This run uses the ASAP7 PDK with modified .lib files. The gates' delay, capacitance and power values were changed, so the results differ from those of the original ASAP7. The other PDK files (.lef, .gds, wire RC) are unchanged.

==> src/rtl/demux_pkg.sv <==
// Shared types and helpers for the round-robin dispatch demux.
// Holds the channel count, FSM state type and the enabled-channel search.
package demux_pkg;

  localparam int NCH = 4;

  typedef enum logic {
    IDLE,
    SEND
  } state_t;

  // First enabled channel at or above start, wrapping 3->0.
  function automatic logic [1:0] next_en(
    input logic [NCH-1:0] en,
    input logic [1:0]     start
  );
    logic [1:0] idx;
    next_en = start;
    for (int i = NCH-1; i >= 0; i--) begin
      idx = start + i[1:0];
      if (en[idx]) next_en = idx;
    end
  endfunction

endpackage

==> src/rtl/decoder_2to4.sv <==
// Gated 2-to-4 one-hot decoder.
// Output is all zero when en is low.
module decoder_2to4 (
  input  logic       en,
  input  logic [1:0] sel,
  output logic [3:0] y
);

  assign y = en ? (4'b0001 << sel) : 4'b0000;

endmodule

==> src/rtl/demux_rr_dispatch.sv <==
// Round-robin word dispatcher onto four channels.
// Stalled words reroute on timeout or when their channel is disabled.
module demux_rr_dispatch
  import demux_pkg::*;
#(
  parameter int W       = 8,
  parameter int TIMEOUT = 15
) (
  input  logic         clk,
  input  logic         rst,
  input  logic         in_valid,
  output logic         in_ready,
  input  logic [W-1:0] in_data,
  input  logic [3:0]   chan_en,
  output logic [3:0]   out_valid,
  input  logic [3:0]   out_ready,
  output logic [W-1:0] out_data,
  output logic [1:0]   out_sel,
  output logic         timeout_err
);

  localparam logic [7:0] TLIM = 8'(TIMEOUT - 1);

  state_t       state, state_n;
  logic [1:0]   rr_ptr, ptr_n, sel_n;
  logic [7:0]   cnt, cnt_n;
  logic [W-1:0] data_n;
  logic         terr_n;
  logic         en_any, accept, dec_en;

  assign en_any   = |chan_en;
  assign dec_en   = (state == SEND) && en_any;
  assign accept   = dec_en && out_ready[out_sel];
  assign in_ready = (state == IDLE) && en_any;

  decoder_2to4 u_dec (
    .en  (dec_en),
    .sel (out_sel),
    .y   (out_valid)
  );

  always_ff @(posedge clk or posedge rst) begin
    if (rst) begin
      state       <= IDLE;
      rr_ptr      <= 2'd0;
      out_sel     <= 2'd0;
      cnt         <= 8'd0;
      out_data    <= '0;
      timeout_err <= 1'b0;
    end else begin
      state       <= state_n;
      rr_ptr      <= ptr_n;
      out_sel     <= sel_n;
      cnt         <= cnt_n;
      out_data    <= data_n;
      timeout_err <= terr_n;
    end
  end

  always_comb begin
    state_n = state;
    ptr_n   = rr_ptr;
    sel_n   = out_sel;
    cnt_n   = cnt;
    data_n  = out_data;
    terr_n  = 1'b0;
    unique case (state)
      IDLE: begin
        if (in_valid && en_any) begin
          data_n  = in_data;
          sel_n   = next_en(chan_en, rr_ptr);
          cnt_n   = 8'd0;
          state_n = SEND;
        end
      end
      SEND: begin
        if (accept) begin
          ptr_n   = out_sel + 2'd1;
          state_n = IDLE;
        end else if (!en_any) begin
          cnt_n = cnt;
        end else if (!chan_en[out_sel]) begin
          sel_n = next_en(chan_en, out_sel + 2'd1);
          cnt_n = 8'd0;
        end else if (cnt >= TLIM) begin
          // Lone enabled channel wraps back onto itself here.
          sel_n  = next_en(chan_en, out_sel + 2'd1);
          cnt_n  = 8'd0;
          terr_n = 1'b1;
        end else begin
          cnt_n = cnt + 8'd1;
        end
      end
      default: state_n = IDLE;
    endcase
  end

endmodule

==> config.mk <==
export PLATFORM = asap7
export DESIGN_NAME = demux_rr_dispatch
export DESIGN_NICKNAME = d
export VERILOG_FILES = /design/src/rtl/demux_pkg.sv /design/src/rtl/decoder_2to4.sv /design/src/rtl/demux_rr_dispatch.sv
export SDC_FILE = /design/constraint.sdc
export NUM_CORES = 1
export LEC_CHECK = 0
export CAP_MARGIN = 20
export CORE_ASPECT_RATIO = 1.2
export CORE_MARGIN = 1
export CORE_UTILIZATION = 41
export CORNER = TC
export DETAILED_ROUTE_END_ITERATION = 16
export DONT_BUFFER_PORTS = 1
export GPL_ROUTABILITY_DRIVEN = 0
export SETUP_SLACK_MARGIN = 10.0
export SYNTH_ARGS = -nofsm -noshare
export SYNTH_HDL_FRONTEND = slang
export SYNTH_SLANG_ARGS = --single-unit
export TC_NLDM_LIB_FILES = /design/modified/asap7sc7p5t_AO_RVT_TT_nldm_211120.lib /design/modified/asap7sc7p5t_INVBUF_RVT_TT_nldm_220122.lib /design/modified/asap7sc7p5t_OA_RVT_TT_nldm_211120.lib /design/modified/asap7sc7p5t_SIMPLE_RVT_TT_nldm_211120.lib /design/modified/asap7sc7p5t_SEQ_RVT_TT_nldm_220123.lib
==> constraint.sdc <==
# times in ps, capacitances in fF
create_clock -name clk -period 650 [get_ports clk]
set_clock_uncertainty 20 [all_clocks]
set_input_delay 65 -clock clk [delete_from_list [all_inputs] [get_ports clk]]
set_output_delay 65 -clock clk [all_outputs]
set_load 0.5 [all_outputs]
==> asap7_excerpts/config.mk <==
# From asap7/config.mk (excerpt)
# The design's config.mk overrides what is set with ?=.
export DONT_USE_CELLS          = *x1p*_ASAP7* *xp*_ASAP7*
export DONT_USE_CELLS          += SDF* ICG*
export PLACE_DENSITY ?= 0.60
export MIN_ROUTING_LAYER       ?= M2
export MIN_CLK_ROUTING_LAYER   ?= M4
export MAX_ROUTING_LAYER       ?= M7
==> asap7_excerpts/tech.lef <==
# From asap7/lef/asap7_tech_1x_201209.lef (excerpt)
LAYER M1
  TYPE ROUTING ;
  DIRECTION VERTICAL ;
  PITCH 0.036 ;
  WIDTH 0.018 ;
END M1
LAYER M2
  TYPE ROUTING ;
  DIRECTION HORIZONTAL ;
  WIDTH 0.018 ;
  PITCH 0.045 0.036 ;
END M2
LAYER M3
  TYPE ROUTING ;
  DIRECTION VERTICAL ;
  PITCH 0.036 ;
  WIDTH 0.018 ;
END M3
LAYER M4
  TYPE ROUTING ;
  DIRECTION HORIZONTAL ;
  PITCH 0.048 ;
  WIDTH 0.024 ;
END M4
LAYER M5
  TYPE ROUTING ;
  DIRECTION VERTICAL ;
  PITCH 0.048 ;
  WIDTH 0.024 ;
END M5
LAYER M6
  TYPE ROUTING ;
  DIRECTION HORIZONTAL ;
  PITCH 0.064 ;
  WIDTH 0.032 ;
END M6
LAYER M7
  TYPE ROUTING ;
  DIRECTION VERTICAL ;
  PITCH 0.064 ;
  WIDTH 0.032 ;
  TYPE ROUTING ;
  DIRECTION VERTICAL ;
END M7
# From asap7/lef/asap7sc7p5t_28_R_1x_220121a.lef (excerpt)
SITE asap7sc7p5t
  CLASS CORE ;
  SIZE 0.054 BY 0.270 ;
END asap7sc7p5t
==> asap7_excerpts/setRC.tcl <==
# From asap7/setRC.tcl (excerpt)
# Resistance in kohm and capacitance in fF, per um of wire. Final timing uses extracted values instead.
set_layer_rc -layer M2 -resistance 4.62311E-02 -capacitance 1.84542E-01
set_layer_rc -layer M3 -resistance 3.63251E-02 -capacitance 1.53955E-01
set_layer_rc -layer M4 -resistance 2.03083E-02 -capacitance 1.89434E-01
set_layer_rc -layer M5 -resistance 1.93005E-02 -capacitance 1.71593E-01
set_layer_rc -layer M6 -resistance 1.18619E-02 -capacitance 1.76146E-01
set_layer_rc -layer M7 -resistance 1.25311E-02 -capacitance 1.47030E-01
set_wire_rc -signal -resistance 3.23151E-02 -capacitance 1.73323E-01
set_wire_rc -clock -resistance 5.13971E-02 -capacitance 1.44549E-01
==> asap7_excerpts/modified/cells.lib <==
/* modified .lib: these are not the original PDK's values */
/* Excerpt of the modified library that the flow read. It holds, for a selection of cell families,
   the type with the most instances after synthesis (run 1). It also covers part of the worst setup
   path after synthesis (run 1). Some of that path's arcs have their delay table, with only the
   index points near the path's slews and loads. Of an arc's conditions, only those that set its
   delay on the path are kept. Further tables are examples, with their first few index points only.
   All files have the units and conditions of the first. Other cells, attributes and tables are
   omitted. */
/* /design/modified/asap7sc7p5t_AO_RVT_TT_nldm_211120.lib (modified) */
library (asap7sc7p5t_AO_RVT_TT_nldm_211120) {
  delay_model : table_lookup;
  capacitive_load_unit (1,ff);
  leakage_power_unit : "1pW";
  time_unit : "1ps";
  voltage_unit : "1V";
  nom_voltage : 0.7;
  lu_table_template (delay_template_7x7_x1) {
    variable_1 : input_net_transition;
    variable_2 : total_output_net_capacitance;
  }
  cell (AO21x1_ASAP7_75t_R) {
    area : 0.08748;
    leakage_power () {
      value : 67.9465;
    }
    pin (Y) {
      direction : output;
      function : "(A1 * A2) + (B)";
      timing () {
        related_pin : "B";
        timing_sense : positive_unate;
        timing_type : combinational;
        when : "(!A1 * A2)";
        cell_rise (delay_template_7x7_x1) {
          index_1 ("10, 20, 40, 80");
          index_2 ("0.72, 1.44");
          values ( \
            "12.1014, 14.5121", \
            "14.4167, 16.8348", \
            "17.6511, 20.1075", \
            "22.0433, 24.5608" \
          );
        }
        cell_fall (delay_template_7x7_x1) {
          index_1 ("5, 10, 20");
          index_2 ("1.44, 2.88, 5.76");
          values ( \
            "18.6117, 22.7198, 30.2639", \
            "19.5857, 23.6913, 31.2399", \
            "21.5659, 25.6782, 33.2324" \
          );
        }
      }
    }
    pin (A1) {
      direction : input;
      capacitance : 0.683911;
    }
    pin (A2) {
      direction : input;
      capacitance : 0.701125;
    }
    pin (B) {
      direction : input;
      capacitance : 0.702007;
    }
  }
  cell (AO221x1_ASAP7_75t_R) {
    area : 0.1458;
    pin (Y) {
      direction : output;
      function : "(A1 * A2) + (B1 * B2) + (C)";
      timing () {
        related_pin : "A2";
        timing_sense : positive_unate;
        timing_type : combinational;
        when : "(A1 * B1 * !B2 * !C)";
        cell_fall (delay_template_7x7_x1) {
          index_1 ("5, 10, 20, 40");
          index_2 ("0.72, 1.44");
          values ( \
            "22.9608, 25.7444", \
            "23.9713, 26.7744", \
            "25.7088, 28.5157", \
            "28.7386, 31.5552" \
          );
        }
      }
    }
    pin (A1) {
      direction : input;
      capacitance : 0.580449;
    }
    pin (A2) {
      direction : input;
      capacitance : 0.538255;
    }
    pin (B1) {
      direction : input;
      capacitance : 0.636938;
    }
    pin (B2) {
      direction : input;
      capacitance : 0.596493;
    }
    pin (C) {
      direction : input;
      capacitance : 0.592439;
    }
  }
  cell (AO221x2_ASAP7_75t_R) {
    area : 0.16038;
    pin (Y) {
      direction : output;
      function : "(A1 * A2) + (B1 * B2) + (C)";
      timing () {
        related_pin : "A2";
        timing_sense : positive_unate;
        timing_type : combinational;
        when : "(A1 * !B1 * !B2 * !C)";
        cell_rise (delay_template_7x7_x1) {
          index_1 ("5, 10");
          index_2 ("1.44, 2.88");
          values ( \
            "24.3599, 27.6322", \
            "25.2807, 28.5549" \
          );
        }
      }
    }
    pin (A1) {
      direction : input;
      capacitance : 0.579761;
    }
    pin (A2) {
      direction : input;
      capacitance : 0.537675;
    }
    pin (B1) {
      direction : input;
      capacitance : 0.636598;
    }
    pin (B2) {
      direction : input;
      capacitance : 0.596201;
    }
    pin (C) {
      direction : input;
      capacitance : 0.591978;
    }
  }
  cell (AOI21x1_ASAP7_75t_R) {
    area : 0.11664;
    pin (Y) {
      direction : output;
      function : "(!A1 * !B) + (!A2 * !B)";
      timing () {
        related_pin : "A2";
        timing_sense : negative_unate;
        timing_type : combinational;
        cell_rise (delay_template_7x7_x1) {
          index_1 ("10, 20");
          index_2 ("2.88, 5.76");
          values ( \
            "15.6754, 24.3977", \
            "17.7974, 26.5159" \
          );
        }
      }
    }
    pin (A1) {
      direction : input;
      capacitance : 1.3684;
    }
    pin (A2) {
      direction : input;
      capacitance : 1.18485;
    }
    pin (B) {
      direction : input;
      capacitance : 1.39528;
    }
  }
}
/* /design/modified/asap7sc7p5t_INVBUF_RVT_TT_nldm_220122.lib (modified) */
library (asap7sc7p5t_INVBUF_RVT_TT_nldm_211120) {
  lu_table_template (delay_template_7x7_x1) {
    variable_1 : input_net_transition;
    variable_2 : total_output_net_capacitance;
  }
  power_lut_template (power_template_7x7_x1) {
    variable_1 : input_transition_time;
    variable_2 : total_output_net_capacitance;
  }
  cell (BUFx2_ASAP7_75t_R) {
    area : 0.0729;
    leakage_power () {
      value : 95.4982;
    }
    pin (Y) {
      direction : output;
      function : "A";
    }
    pin (A) {
      direction : input;
      capacitance : 0.512908;
    }
  }
  cell (BUFx3_ASAP7_75t_R) {
    area : 0.08748;
    pin (Y) {
      direction : output;
      function : "A";
      timing () {
        related_pin : "A";
        timing_sense : positive_unate;
        timing_type : combinational;
        cell_rise (delay_template_7x7_x1) {
          index_1 ("5, 10");
          index_2 ("5.76, 11.52");
          values ( \
            "20.6464, 28.0498", \
            "22.2985, 29.7102" \
          );
        }
      }
    }
    pin (A) {
      direction : input;
      capacitance : 0.604406;
    }
  }
  cell (INVx1_ASAP7_75t_R) {
    area : 0.04374;
    leakage_power () {
      value : 41.9502;
    }
    pin (Y) {
      direction : output;
      function : "!A";
      timing () {
        related_pin : "A";
        timing_sense : negative_unate;
        timing_type : combinational;
        cell_rise (delay_template_7x7_x1) {
          index_1 ("5, 10");
          index_2 ("0.72, 1.44, 2.88");
          values ( \
            "6.49272, 9.25077, 14.641", \
            "8.1774, 10.9189, 16.2741" \
          );
        }
      }
      internal_power () {
        related_pin : "A";
        rise_power (power_template_7x7_x1) {
          index_1 ("5, 10, 20");
          index_2 ("0.72, 1.44, 2.88");
          values ( \
            "0.109418, 0.112281, 0.114215", \
            "0.104613, 0.107314, 0.108141", \
            "0.102928, 0.104636, 0.10803" \
          );
        }
      }
    }
    pin (A) {
      direction : input;
      capacitance : 0.818305;
    }
  }
}
/* /design/modified/asap7sc7p5t_OA_RVT_TT_nldm_211120.lib (modified) */
library (asap7sc7p5t_OA_RVT_TT_nldm_211120) {
  lu_table_template (delay_template_7x7_x1) {
    variable_1 : input_net_transition;
    variable_2 : total_output_net_capacitance;
  }
  power_lut_template (power_template_7x7_x1) {
    variable_1 : input_transition_time;
    variable_2 : total_output_net_capacitance;
  }
  cell (OA21x2_ASAP7_75t_R) {
    area : 0.10206;
    leakage_power () {
      value : 154.705;
    }
    pin (Y) {
      direction : output;
      function : "(A1 * B) + (A2 * B)";
      timing () {
        related_pin : "A1";
        timing_sense : positive_unate;
        timing_type : combinational;
        cell_rise (delay_template_7x7_x1) {
          index_1 ("5, 10");
          index_2 ("1.44, 2.88, 5.76");
          values ( \
            "12.8313, 15.0747, 18.9686", \
            "13.7565, 15.9984, 19.8875" \
          );
        }
      }
      internal_power () {
        related_pin : "B";
        when : "(!A1 * A2)";
        rise_power (power_template_7x7_x1) {
          index_1 ("5, 10, 20");
          index_2 ("1.44, 2.88, 5.76");
          values ( \
            "0.127008, 0.133145, 0.139372", \
            "0.1243, 0.130253, 0.136639", \
            "0.12124, 0.123996, 0.130932" \
          );
        }
      }
    }
    pin (A1) {
      direction : input;
      capacitance : 0.587965;
    }
    pin (A2) {
      direction : input;
      capacitance : 0.619984;
    }
    pin (B) {
      direction : input;
      capacitance : 0.607013;
    }
  }
}
/* /design/modified/asap7sc7p5t_SIMPLE_RVT_TT_nldm_211120.lib (modified) */
library (asap7sc7p5t_SIMPLE_RVT_TT_nldm_211120) {
  lu_table_template (delay_template_7x7_x1) {
    variable_1 : input_net_transition;
    variable_2 : total_output_net_capacitance;
  }
  cell (AND2x2_ASAP7_75t_R) {
    area : 0.08748;
    leakage_power () {
      value : 70.3994;
    }
    pin (Y) {
      direction : output;
      function : "(A * B)";
      timing () {
        related_pin : "A";
        timing_sense : positive_unate;
        timing_type : combinational;
        cell_rise (delay_template_7x7_x1) {
          index_1 ("5, 10, 20");
          index_2 ("1.44, 2.88");
          values ( \
            "9.8108, 11.6199", \
            "10.4223, 12.226", \
            "11.5879, 13.3885" \
          );
        }
      }
    }
    pin (A) {
      direction : input;
      capacitance : 0.512326;
    }
    pin (B) {
      direction : input;
      capacitance : 0.557901;
    }
  }
  cell (NAND2x1_ASAP7_75t_R) {
    area : 0.08748;
    leakage_power () {
      value : 48.3548;
    }
    pin (Y) {
      direction : output;
      function : "(!A) + (!B)";
      timing () {
        related_pin : "A";
        timing_sense : negative_unate;
        timing_type : combinational;
        cell_rise (delay_template_7x7_x1) {
          index_1 ("5, 10");
          index_2 ("0.72, 1.44");
          values ( \
            "9.13185, 11.7403", \
            "10.6414, 13.3355" \
          );
        }
      }
    }
    pin (A) {
      direction : input;
      capacitance : 0.950576;
    }
    pin (B) {
      direction : input;
      capacitance : 0.950718;
    }
  }
  cell (NOR2x1_ASAP7_75t_R) {
    area : 0.08748;
    leakage_power () {
      value : 63.1884;
    }
    pin (Y) {
      direction : output;
      function : "(!A * !B)";
      timing () {
        related_pin : "A";
        timing_sense : negative_unate;
        timing_type : combinational;
        cell_fall (delay_template_7x7_x1) {
          index_1 ("20, 40");
          index_2 ("0.72, 1.44");
          values ( \
            "9.69931, 11.663", \
            "12.8575, 15.6128" \
          );
        }
      }
    }
    pin (A) {
      direction : input;
      capacitance : 0.941278;
    }
    pin (B) {
      direction : input;
      capacitance : 0.956149;
    }
  }
  cell (OR2x2_ASAP7_75t_R) {
    area : 0.08748;
    leakage_power () {
      value : 136.669;
    }
    pin (Y) {
      direction : output;
      function : "(A) + (B)";
      timing () {
        related_pin : "A";
        timing_sense : positive_unate;
        timing_type : combinational;
        cell_rise (delay_template_7x7_x1) {
          index_1 ("5, 10, 20");
          index_2 ("1.44, 2.88");
          values ( \
            "9.53195, 11.27", \
            "10.4408, 12.1871", \
            "12.1756, 13.8994" \
          );
        }
      }
    }
    pin (A) {
      direction : input;
      capacitance : 0.597926;
    }
    pin (B) {
      direction : input;
      capacitance : 0.614502;
    }
  }
  cell (TIEHIx1_ASAP7_75t_R) {
    area : 0.04374;
    leakage_power () {
      value : 0.429648;
    }
    pin (H) {
      direction : output;
      function : "1";
    }
  }
  cell (XNOR2x2_ASAP7_75t_R) {
    area : 0.16038;
    leakage_power () {
      value : 217.614;
    }
    pin (Y) {
      direction : output;
      function : "(A * B) + (!A * !B)";
      timing () {
        related_pin : "A";
        timing_sense : positive_unate;
        timing_type : combinational;
        when : "B";
        cell_rise (delay_template_7x7_x1) {
          index_1 ("5, 10, 20");
          index_2 ("1.44, 2.88, 5.76");
          values ( \
            "19.4394, 22.72, 28.354", \
            "20.4643, 23.7446, 29.3796", \
            "22.46, 25.7294, 31.3435" \
          );
        }
      }
    }
    pin (A) {
      direction : input;
      capacitance : 1.40062;
    }
    pin (B) {
      direction : input;
      capacitance : 1.3541;
    }
  }
}
/* /design/modified/asap7sc7p5t_SEQ_RVT_TT_nldm_220123.lib (modified) */
library (asap7sc7p5t_SEQ_RVT_TT_nldm_220123) {
  lu_table_template (delay_template_7x7) {
    variable_1 : input_net_transition;
    variable_2 : total_output_net_capacitance;
  }
  power_lut_template (passive_power_template_7x1) {
    variable_1 : input_transition_time;
  }
  cell (DFFASRHQNx1_ASAP7_75t_R) {
    area : 0.37908;
    leakage_power () {
      value : 170.247;
    }
    pin (QN) {
      direction : output;
      function : "IQN";
      timing () {
        related_pin : "CLK";
        timing_sense : non_unate;
        timing_type : rising_edge;
        cell_rise (delay_template_7x7) {
          index_1 ("5, 10");
          index_2 ("0.72, 1.44, 2.88");
          values ( \
            "43.5931, 48.0017, 55.2514", \
            "45.0591, 49.4663, 56.7208" \
          );
        }
      }
    }
    pin (CLK) {
      direction : input;
      capacitance : 0.634172;
      internal_power () {
        when : "(!D * !RESETN * !SETN * !QN)";
        rise_power (passive_power_template_7x1) {
          index_1 ("5, 10, 20");
          values ( \
            "0.232302, 0.229774, 0.225528" \
          );
        }
      }
    }
    pin (D) {
      direction : input;
      capacitance : 0.7695;
    }
    pin (RESETN) {
      direction : input;
      capacitance : 1.01351;
    }
    pin (SETN) {
      direction : input;
      capacitance : 1.47885;
    }
    ff (IQN,IQNN) {
      clear : "!SETN";
      clocked_on : "CLK";
      next_state : "!D";
      preset : "!RESETN";
    }
  }
}
# results with the modified .lib
## Word-level counts from Yosys, hierarchy flattened

Index checks and enable logic that the tools add are counted.

- Input bits: 19
- Word-level logic and storage cells: 88
- Output and inout bits: 16
- Bits in registers: 22

- Magnitude comparators: 10
- Reductions and logical operators: 9
- Equality and inequality tests: 4
- Add/subtract/negate cells: 8
- Multiplexer cells: 49
- Shift operators: 1
- Bitwise gates (word level): 1

Operators with widths:

| operator | count |
|---|---|
| $mux W8 | 5 |
| $lt A2 B3 Y1 const B | 9 |
| $mux W2 | 13 |
| $bmux W1 S2 | 10 |
| $mux W1 | 17 |
| $pmux W8 S2 | 1 |
| $add A2 B2 Y2 const B | 4 |
| $add A8 B1 Y8 const B | 1 |
| $ge A8 B4 Y1 const B | 1 |
| $add A2 B1 Y2 const B | 3 |
| $logic_and A1 B1 Y1 | 4 |
| $mux W4 | 1 |
| $ne A2 B1 Y1 const B | 2 |
| $pmux W2 S2 | 1 |
| $reduce_and A2 Y1 | 2 |
| $reduce_and A4 Y1 | 1 |
| $reduce_or A4 Y1 | 1 |
| $shl A1 B2 Y4 const A | 1 |
| $ne A3 B2 Y1 const B | 1 |
| $reduce_and A3 Y1 | 1 |
| $ne A2 B2 Y1 const B | 1 |
| $pmux W1 S2 | 1 |
| $not A1 Y1 | 1 |

## Logic depth before layout (Yosys ltp)

Gate-level depths: netlist (run 1).

- Word-level depth: 13
- Depth in mapped cells: 7
- Mapped depth without buffers: 6

## Hierarchy

From an unflattened synthesis (run 1), not the netlist that was laid out.

- Cell total of the unflattened synthesis: 155
- Area total of the unflattened synthesis: 19.741 um^2

Modules (own cells, without submodules):

| module | sequential area each (um^2) | area each (um^2) | instances | cells an instance |
|---|---|---|---|---|
| demux_rr_dispatch | 6.823 | 19.231 | 1 | 149 |
| decoder_2to4 | 0.000 | 0.510 | 1 | 6 |

## Worst setup path before layout (run 1)

OpenSTA, ideal clock, no wires.

- Path kind: input-to-reg
- From: input port chan_en[2]
- To: register out_sel[0]
- Library setup time: 16.1 ps
- Stages: 7
- Data arrival time: 201.0 ps
- Path slack: 412.9 ps
- Required time: 613.9 ps
- Buffers on the path: 1
- Path through: BUFx3 -> NOR2x1 -> AO21x1 -> AO221x1 -> AOI21x1 -> AO21x1 -> AO221x2

- Cells in the longest elaborated chain, start to end: 11
- Elaborated cells between the ends (all ways): 41
- Those cells by class: 4 x eq/ne; 32 x mux; 5 x reduce/logical

RTL lines:

| element | line | RTL |
|---|---|---|
| from (decl) | demux_rr_dispatch.sv:14 | `input logic [3:0] chan_en,` |
| $bmux W1 S2 | demux_pkg.sv:21 | `if (en[idx]) next_en = idx;` |
| $mux W1 (implied by the code) | demux_pkg.sv:21 |  |
| $mux W2 (4 in a row) | demux_pkg.sv:21 |  |
| $mux W2 | demux_rr_dispatch.sv:85 | `end else if (cnt >= TLIM) begin` |
| $mux W2 | demux_rr_dispatch.sv:82 | `end else if (!chan_en[out_sel]) begin` |
| $mux W2 | demux_rr_dispatch.sv:80 | `end else if (!en_any) begin` |
| $mux W2 | demux_rr_dispatch.sv:77 | `if (accept) begin` |
| $pmux W2 S2 | demux_rr_dispatch.sv:67 | `unique case (state)` |
| to (signal assigned) | demux_rr_dispatch.sv:53 | `out_sel <= sel_n;` |
| to (decl) | demux_rr_dispatch.sv:18 | `output logic [1:0] out_sel,` |

Several ways; a longest one is shown, not always the timed one. The select of a mux whose other input is x is not followed.
A chain may end at the register's enable or synchronous reset.

## Final worst setup path (run 1)

- From: register out_sel[1]
- To: register out_sel[0]

- Cells in the longest elaborated chain, start to end: 13
- Elaborated cells between the ends (all ways): 29
- Those cells by class: 4 x add/sub; 2 x eq/ne; 21 x mux; 2 x reduce/logical

RTL lines:

| element | line | RTL |
|---|---|---|
| $add A2 B1 Y2 | demux_rr_dispatch.sv:83, demux_rr_dispatch.sv:87 |  |
| $add A2 B2 Y2 | demux_pkg.sv:20 | `idx = start + i[1:0];` |
| $bmux W1 S2 | demux_pkg.sv:21 |  |
| $mux W1 (implied by the code) | demux_pkg.sv:21 |  |
| $mux W2 (4 in a row) | demux_pkg.sv:21 |  |
| $mux W2 | demux_rr_dispatch.sv:85 |  |
| $mux W2 | demux_rr_dispatch.sv:82 |  |
| $mux W2 | demux_rr_dispatch.sv:80 |  |
| $mux W2 | demux_rr_dispatch.sv:77 |  |
| $pmux W2 S2 | demux_rr_dispatch.sv:67 |  |

Several ways; a longest one is shown, not always the timed one. The select of a mux whose other input is x is not followed.

## Use of the excerpt's cells after synthesis (run 1)

Instances and area:

| library cell | count | area (um^2) |
|---|---|---|
| INVx1 | 21 | 0.919 |
| DFFASRHQNx1 | 18 | 6.823 |
| OA21x2 | 16 | 1.633 |
| AND2x2 | 9 | 0.787 |
| AO21x1 | 9 | 0.787 |
| OR2x2 | 8 | 0.700 |
| AOI21x1 | 5 | 0.583 |
| NAND2x1 | 5 | 0.437 |
| BUFx2 | 4 | 0.292 |
| NOR2x1 | 3 | 0.262 |
| XNOR2x2 | 2 | 0.321 |
| AO221x1 | 2 | 0.292 |
| BUFx3 | 2 | 0.175 |
| AO221x2 | 1 | 0.160 |
| TIEHIx1 | 1 | 0.044 |
| types not in the excerpt (17) | 38 | 4.476 |
| all cells | 144 | 18.692 |

## Worst setup path after synthesis (run 1), arc by arc

OpenSTA, ideal clock, no wires.

- Path kind: input-to-reg
- Input arrival: 65.0 ps

Arcs:

| library cell | timing arc | edges | slew at the input (ps) | fanout | load capacitance (fF) | arc delay (ps) | arrival at the output (ps) |
|---|---|---|---|---|---|---|---|
| BUFx3 | A->Y | rise->rise | 0.0 | 7 | 6.00 | 19.3 | 84.3 |
| NOR2x1 | A->Y | rise->fall | 20.4 | 1 | 0.70 | 9.7 | 94.0 |
| AO21x1 | B->Y | fall->fall | 9.3 | 2 | 1.72 | 20.2 | 114.3 |
| AO221x1 | A2->Y | fall->fall | 12.7 | 1 | 1.18 | 26.3 | 140.5 |
| AOI21x1 | A2->Y | fall->rise | 12.0 | 6 | 4.46 | 20.9 | 161.4 |
| AO21x1 | B->Y | rise->rise | 35.1 | 1 | 0.54 | 16.2 | 177.6 |
| AO221x2 | A2->Y | rise->rise | 7.7 | 1 | 0.77 | 23.3 | 201.0 |

- Data arrival time: 201.0 ps
- Required time: 613.9 ps
- Path slack: 412.9 ps

# results with the modified .lib
==> impl_metrics.env, run 1 <==
export IMPL_yosysUniqueCellTypes=32
export IMPL_layout_setup_ws_ps=357
export IMPL_synthToLayoutAreaGrowth_pct=10.5
export IMPL_final_cell_area_um2=20.7
export IMPL_cts_htree_levels=1
export IMPL_fin_util=0.464
export IMPL_core_um2=44.5
export IMPL_outcome="complete, no violations"
export IMPL_num_rows=27
export IMPL_power_density_nw_per_um2=9330
export IMPL_syn_cell_area_um2=18.7
export IMPL_tightest_slew_ps=186
export IMPL_place_ws_ps=364
export IMPL_nFillCells=244
export IMPL_via_count=1362
export IMPL_critPathLaunchType="flop"
export IMPL_grt_first_pass_wirelength_um=599
export IMPL_wirelength_um=362
export IMPL_ir_drop_v=0.00133
export IMPL_synth_flop_cell="DFFASRHQNx1"
export IMPL_placed_cell_area_um2=19.7
export IMPL_fp_dieH_um=9.40
export IMPL_io_pins=35
export IMPL_fin_hold_ws_ps=3.72
export IMPL_ys_warn_count=1
export IMPL_grt_pass1_vias=1237
export IMPL_drive_gt1_frac=0.358
export IMPL_ant_nets=0
export IMPL_synth_seq_area_share=0.365
export IMPL_finalHoldViolCount=0
export IMPL_die_area_um2=76.7
export IMPL_crit_required_ps=665
export IMPL_yosys_area_top_type="DFFASRHQNx1"
export IMPL_timing_final_crit_share=0.450
export IMPL_grt_setup_unrepaired="false"
export IMPL_cts_buffers=3
export IMPL_die_x_um=8.16
export IMPL_worstPathArrival_ps=308
export IMPL_dp_hpwl_um=277
export IMPL_pwr_share_clk=0.129
export IMPL_first_iter_violations=65
export IMPL_netSwitchingPower_mw=0.0858
export IMPL_cts_tree="done"
export IMPL_drcViolationCount=0
export IMPL_cp_max_fo=17
export IMPL_synth_most_common_cell="INVx1"
export IMPL_clk_latency_ps=46
export IMPL_hold_path_class="in2reg"
export IMPL_start_util=0.420
export IMPL_r2r_slack_ps=357
export IMPL_nNetsFinal=182
export IMPL_clkTransAtPathRegs_ps=36
export IMPL_first_pass_iters=4
export IMPL_fin_crit_ps=293
export IMPL_cts_buffer_depth=2
export IMPL_comb_power_share=0.512
export IMPL_leakage_nw=9.01
export IMPL_r2r_start="out_sel[1]"
export IMPL_synth_common_cells="INVx1 (21), DFFASRHQNx1 (18), OA21x2 (16)"
export IMPL_root_buffer="BUFx2"
export IMPL_synth_seq_cells=18
export IMPL_timing_setup_tns_ps=0
export IMPL_setup_viol=0
export IMPL_async_flop_share=1.00
export IMPL_maxSlewHeadroom=0.419
export IMPL_io_buffers=0
export IMPL_cts_setup_buffers=0
export IMPL_synth_area_leaders="DFFASRHQNx1 (37%), OA21x2 (8.7%), INVx1 (4.9%)"
export IMPL_hold_end="state"
export IMPL_diodes=0
export IMPL_end_kind="flop"
export IMPL_grt_max_degree=19
export IMPL_pwr_share_seq=0.359
export IMPL_grt_overflow_total=0
export IMPL_syn_avg_cell_area_um2=0.130
export IMPL_max_freq_mhz=3420
export IMPL_hold_depth=2
export IMPL_hold_start="in_valid"
export IMPL_synth_top_area_frac=0.365
export IMPL_rr_endpoint="out_sel[0]"
export IMPL_intPower_mw=0.107
export IMPL_grt_use_total=0.0617
export IMPL_reg2reg_depth=6
export IMPL_synthCells=144
export IMPL_cap_violations=0
export IMPL_viasPerCell=6.31
export IMPL_maxSlewViolCount=0
export IMPL_clock_sinks=18
export IMPL_crit_type="reg2reg"
export IMPL_routedWlPerCell_um=1.68
export IMPL_power_switching_share=0.445
-- state kept, by name, summed over array words and instances (netlist names) --
| name | cells |
|---|---|
| cnt | 4 |
| rr_ptr | 2 |
| out_data | 8 |
| timeout_err | 1 |
| state | 1 |
| out_sel | 2 |
-- layer usage --
layer | GRT usage | routed length [um] | vias up
M1 | - | - | 498
M2 | 0.137 | 137 | 739
M3 | 0.114 | 167 | 106
M4 | 0.0183 | 33 | 19
M5 | 0.0356 | 24 | 0
M6 | 0 | 0 | 0
M7 | 0 | 0 | -
-- power by group through the flow --
stage	combinational, mW	sequential (mW)	clock, mW
after floorplan	0.117	0.0550	0
after global placement	0.0973	0.0697	0
after detailed placement	0.0981	0.0701	0
after CTS	0.0992	0.0691	0.0253
after global routing	0.104	0.0707	0.0263
final	0.0986	0.0692	0.0250
-- placed cells by master (no fill, tap or decap), types with 2 or more instances in the layout --
master / instances
OR3x1: 4
DFFASRHQNx1: 18
NOR2x1: 3
TIEHIx1: 18
XNOR2x2: 2
OA21x2: 16
AOI21x1: 5
BUFx2: 10
INVx1: 21
OR4x1: 3
AND4x1: 2
AO221x1: 2
AO21x1: 9
OAI21x1: 2
OA211x2: 4
OAI22x1: 2
INVx2: 3
NAND2x1: 5
OR2x2: 8
AND3x1: 7
AND2x2: 9
-- area by class of cell --
| cell class | instances | area [um^2] | area share |
|---|---|---|---|
| Multi-Input combinational cell | 90 | 9.30 | 0.450 |
| Sequential cell | 18 | 6.82 | 0.330 |
| Tap cell | 54 | 1.57 | 0.0762 |
| Inverter | 25 | 1.24 | 0.0600 |
| Tie cell | 18 | 0.787 | 0.0381 |
| Timing Repair Buffer | 7 | 0.510 | 0.0247 |
| Clock buffer | 4 | 0.423 | 0.0205 |
-- worst max-delay path: stages (launching register included) --
cell and delay (ps):
DFFASRHQNx1 115, INVx8 23, AOI211x1 24, AO221x1 30
AOI21x1 23, AO21x1 18, AO221x2 24
-- worst max-delay path by stage --
stage / endpoint / depth (start not counted) / startpoint
2_1_floorplan: out_sel[0] / 7 / chan_en[2]
3_3_place_gp: out_sel[0] / 6 / out_sel[1]
3_5_place_dp: out_sel[0] / 6 / out_sel[1]
4_1_cts: out_sel[0] / 6 / out_sel[1]
5_1_grt: out_sel[0] / 6 / out_sel[1]
6_report: out_sel[0] / 6 / out_sel[1]
-- cell families (layout without fill, tap and decap cells) --
kind of cell,count (synthesis),after routing,share of synthesized area
AO/OA/AOI/OAI,45,45,0.268
buffers and inverters,35,36,0.135
flip-flops,18,18,0.365
AND/OR/NAND/NOR,42,42,0.204
other,1,18,0.00234
XOR/XNOR,3,3,0.0257
-- what timing repair did --
item	in CTS	in global routing
hold buffers	7	0
hold endpoints to repair	7	0
resized for setup	0	0
-- per-stage QoR --
step	total power [mW]	instances
after global routing	0.201	216
after floorplan	0.172	161
after detailed placement	0.168	205
after global placement	0.167	205
final	0.193	216
after CTS	0.194	216
No activity file was read; power rests on OpenSTA's default activity.
==> run 2, diff against run 1 <==
clock period = 300 ps   (was 650 ps; I/O delays follow)
# results with the modified .lib
==> run 2 against run 1 <==
  * Via count rose by 10%
  * Cell area grew 14%
  * Sequential power is 82% higher
  * Setup slack worse by 340 ps
  * Combinational power grew to 3.0 times the previous value
  * Core utilization increased by 6.7 points
  * Non-clock buffer count up 40
  * Critical endpoint unchanged
  * Largest cell class unchanged
==> impl_metrics.env, run 2 (synthesized netlist as in run 1, its figures left out) <==
export IMPL_grt_overflow_total=0
export IMPL_endpoint="out_sel[0]"
export IMPL_reg2reg_depth=9
export IMPL_core_um2=44.5
export IMPL_critPathLaunch="out_sel[1]"
export IMPL_cts_resized=0
export IMPL_power_density_nw_per_um2=20300
export IMPL_wirelength_um=400
export IMPL_finalHoldViolCount=0
export IMPL_die_x_um=8.16
export IMPL_num_rows=27
export IMPL_cts_tree="done"
export IMPL_hold_start="in_valid"
export IMPL_placed_cell_area_um2=20.0
export IMPL_maxSlewHeadroom=0.424
export IMPL_grt_first_pass_wirelength_um=653
export IMPL_hold_buffers=44
export IMPL_nFillCells=252
export IMPL_cts_buffers=3
export IMPL_outcome="complete, no violations"
export IMPL_io_pins=35
export IMPL_io_buffers=0
export IMPL_die_area_um2=76.7
export IMPL_grt_max_degree=19
export IMPL_largest_register="out_data"
export IMPL_largest_register_ffs=8
export IMPL_maxSlewViolCount=0
export IMPL_fp_dieH_um=9.40
export IMPL_wl_m2_um=140
export IMPL_diodes=0
export IMPL_timing_setup_tns_ps=0
export IMPL_grt_pass1_vias=1443
export IMPL_cts_buffer_depth=2
export IMPL_worstPathArrival_ps=291
export IMPL_grt_use_total=0.0669
export IMPL_cts_htree_levels=1
export IMPL_dr_wl_m4_um=34
export IMPL_viasPerCell=5.86
export IMPL_grt_setup_unrepaired="false"
export IMPL_start_util=0.420
export IMPL_drcViolationCount=0
export IMPL_first_iter_violations=19
export IMPL_tightest_slew_ps=184
export IMPL_via_count=1500
export IMPL_nNetsFinal=222
export IMPL_multi_input_area_um2=9.30
export IMPL_clkTransAtPathRegs_ps=36
export IMPL_ant_nets=0
export IMPL_fin_crit_ps=279
export IMPL_timing_final_crit_share=0.930
export IMPL_critPathLaunchType="flop"
export IMPL_routedWlPerCell_um=1.56
export IMPL_crit_type="reg2reg"
export IMPL_final_common_cell="BUFx2"
export IMPL_max_freq_mhz=3580
export IMPL_top_layer="M5"
export IMPL_end_kind="flop"
export IMPL_dp_hpwl_um=288
export IMPL_cap_violations=0
export IMPL_clock_sinks=18
export IMPL_final_cell_area_um2=23.6
export IMPL_leakage_nw=11.2
export IMPL_regArea_um2=6.82
export IMPL_clk_latency_ps=45
export IMPL_root_buffer="BUFx2"
export IMPL_top_regs="out_data x8, cnt x4"
export IMPL_r2r_start="out_sel[1]"
export IMPL_hold_path_class="in2reg"
export IMPL_setup_viol=0
export IMPL_ir_drop_v=0.00406
export IMPL_r2r_slack_ps=21
export IMPL_rr_endpoint="out_sel[0]"
export IMPL_wl_m3_um=203
export IMPL_synthToLayoutAreaGrowth_pct=26.4
export IMPL_fin_util=0.531
export IMPL_most_common_layout_cells="BUFx2 (47), INVx1 (21), DFFASRHQNx1 (18), TIEHIx1 (18), OA21x2 (16)"
export IMPL_first_pass_iters=2
export IMPL_cts_setup_buffers=0
export IMPL_cp_max_fo=17
export IMPL_drive_gt1_frac=0.485
export IMPL_crit_required_ps=312
## run 2: cell count changes in the layout (fill, tap and decap cells not counted)
cell / delta
BUFx2: +37
BUFx3: +3
## run 2: where the power goes
part / internal (mW) / total (mW) / switching [mW]
Clock: 0.0268 / 0.0539 / 0.0272
Combinational: 0.154 / 0.299 / 0.145
Sequential: 0.0982 / 0.126 / 0.0278
## run 2: stage by stage
stage	cells	setup WS, ps	hold WS [ps]	power (mW)
finish	256	21.0	1.37	0.479
global route	256	13.5	2.32	0.498
CTS	256	22.3	0.404	0.480
detailed placement	208	50.6	14.5	0.373
global placement	208	53.7	14.4	0.370
floorplan	161	68.1	14.3	0.373
## run 2: worst min-delay path by stage
| stage | to | slack, ps | depth (start not counted) |
|---|---|---|---|
| after CTS | cnt[0] | 0.4 | 4 |
| final | cnt[0] | 1 | 4 |
| after global placement | out_data[1] | 14 | 1 |
| after floorplan | out_data[0] | 14 | 1 |
| after detailed placement | out_data[2] | 14 | 1 |
| after global routing | cnt[0] | 2 | 4 |
## run 2: per-layer routing
layer,global-route usage,up-vias
M7,0,-
M6,0,0
M5,0.0328,0
M4,0.0199,17
M3,0.146,86
M2,0.127,819
M1,-,578
## run 2: cell type report
cell class,count,share of cell area
Multi-Input combinational cell,90,0.394
Tap cell,54,0.0667
Inverter,25,0.0525
Clock buffer,4,0.0179
Timing Repair Buffer,47,0.147
Tie cell,18,0.0333
Sequential cell,18,0.289
## run 2: critical path, cell delays in order (launching register included)
cell and delay (ps):
DFFASRHQNx1 51, BUFx3 39, NAND2x1 12, OA211x2 21
BUFx2 19, OA21x2 20, AOI21x1 23, AO21x1 18
AO221x2 23, BUFx2 16
==> run 3, diff against run 2 <==
CORE_UTILIZATION = 52   (was 41)
PLACE_DENSITY = 0.7   (was unset)
SETUP_SLACK_MARGIN = 40.0   (was 10.0)
# results with the modified .lib
==> run 3 against run 2 <==
  * Combinational power is essentially flat
  * Core utilization grew 14 points
  * Register-to-register slack gained 24 ps
  * Sequential power is essentially flat
  * Flip-flop and latch count is the same
  * Critical endpoint unchanged
  * Sequential share of layout area grew 0.18 points
  * Cell area shrank 0.62%
  * Power shrank 0.44%
  * Count of clock-buffer cells in the layout is the same
  * Non-clock buffer count is the same
==> impl_metrics.env, run 3 (synthesized netlist as in run 1, its figures left out) <==
export IMPL_most_common_layout_cells="BUFx2 (47), INVx1 (21), DFFASRHQNx1 (18), TIEHIx1 (18), OA21x2 (16)"
export IMPL_nNetsFinal=222
export IMPL_slowest_delay_ps=54
export IMPL_timing_setup_tns_ps=0
export IMPL_worstPathArrival_ps=266
export IMPL_largest_register="out_data"
export IMPL_hold_path_class="in2reg"
export IMPL_diodes=0
export IMPL_start_util=0.534
export IMPL_io_pins=35
export IMPL_tightest_slew_ps=185
export IMPL_maxSlewViolCount=0
export IMPL_cts_buffer_depth=2
export IMPL_setup_viol=0
export IMPL_num_rows=24
export IMPL_core_um2=35.0
export IMPL_critPathLaunchType="flop"
export IMPL_dp_hpwl_um=279
export IMPL_clkTransAtPathRegs_ps=37
export IMPL_fin_crit_ps=255
export IMPL_clk_latency_ps=46
export IMPL_grt_pass1_vias=1493
export IMPL_final_common_cell="BUFx2"
export IMPL_wl_m2_um=134
export IMPL_synthToLayoutAreaGrowth_pct=25.6
export IMPL_fin_hold_ws_ps=2.91
export IMPL_crit_required_ps=311
export IMPL_wl_m3_um=220
export IMPL_outcome="complete, no violations"
export IMPL_reg2reg_depth=7
export IMPL_placedCellCount=202
export IMPL_grt_setup_unrepaired="false"
export IMPL_cts_buffers=3
export IMPL_top_regs="out_data x8, cnt x4"
export IMPL_path_cells="BUFx4f, NOR2x1, AO21x1, AO221x1, AOI21x1, AO21x1, AO221x2"
export IMPL_slowest_stage="DFFASRHQNx1"
export IMPL_finalPower_mw=0.477
export IMPL_timing_final_crit_share=0.851
export IMPL_dr_wl_m4_um=41
export IMPL_power_density_nw_per_um2=20300
export IMPL_cts_setup_buffers=0
export IMPL_root_buffer="BUFx2"
export IMPL_grt_use_total=0.0794
export IMPL_drive_gt1_frac=0.485
export IMPL_leakage_nw=11.2
export IMPL_clock_sinks=18
export IMPL_io_buffers=0
export IMPL_crit_top_cell="AO21x1"
export IMPL_placed_cell_area_um2=19.8
export IMPL_ant_nets=0
export IMPL_final_cell_area_um2=23.5
export IMPL_nFillCells=196
export IMPL_maxSlewHeadroom=0.421
export IMPL_via_count=1495
export IMPL_wirelength_um=410
export IMPL_max_freq_mhz=3920
export IMPL_grt_first_pass_wirelength_um=671
export IMPL_drcViolationCount=0
export IMPL_grt_max_degree=19
export IMPL_grt_overflow_total=0
export IMPL_die_x_um=7.47
export IMPL_cap_violations=0
export IMPL_first_pass_iters=4
export IMPL_fp_dieH_um=8.57
export IMPL_crit_type="reg2reg"
export IMPL_cts_tree="done"
export IMPL_die_area_um2=64.0
export IMPL_finalHoldViolCount=0
export IMPL_layout_setup_ws_ps=44.6
export IMPL_largest_register_ffs=8
export IMPL_routedWlPerCell_um=1.64
export IMPL_fin_util=0.671
export IMPL_first_iter_violations=16
export IMPL_final_cell_count_no_fill=250
export IMPL_viasPerCell=5.98
export IMPL_cts_htree_levels=1
export IMPL_hold_depth=5
export IMPL_ir_drop_v=0.00783
export IMPL_end_kind="flop"
export IMPL_cp_max_fo=17
export IMPL_place_ws_ps=50.6
## run 3: critical path, delay by kind of cell (launching register included)
kind	cells	cell delay [ps]
AO/OA/AOI/OAI	5	114
flip-flops	1	54
buffers and inverters	1	34
AND/OR/NAND/NOR	1	13
## run 3: path summary, 6_finish.rpt
path,start,to,slack [ps]
max,out_sel[1],out_sel[0],45
min,chan_en[1],out_sel[1],3
max reg2reg,out_sel[1],out_sel[0],45
min reg2reg,cnt[0],cnt[0],36
max in group asynchronous,rst,cnt[1],218
min in group asynchronous,rst,out_data[5],11
## run 3: timing repair
| item | 4_1_cts | 5_1_grt |
|---|---|---|
| gates resized for setup | 0 | 1 |
| hold endpoints to repair | 33 | 0 |
| hold buffers | 44 | 0 |
| setup endpoints to repair | 0 | 1 |
## run 3: routing by layer
metal  share of wire  global-route usage  vias up
M7                 0                   0        -
M6                 0                   0        0
M5             0.032              0.0235        0
M4              0.10              0.0323       18
M3              0.54               0.174       84
M2              0.33               0.153      815
M1                 -                   -      578
## run 3: layout make-up
class	count	area, um^2	area share
Timing Repair Buffer	47	3.50	0.149
Multi-Input combinational cell	90	9.30	0.396
Tap cell	48	1.40	0.0596
Clock buffer	4	0.423	0.0180
Sequential cell	18	6.82	0.291
Inverter	25	1.24	0.0528
Tie cell	18	0.787	0.0335
## run 3: report_power, final
part / leakage [nW] / internal [mW] / switching (mW) / total (mW)
Sequential: 1.87 / 0.0982 / 0.0285 / 0.127
Clock: 0.358 / 0.0268 / 0.0270 / 0.0537
Combinational: 8.98 / 0.149 / 0.147 / 0.297
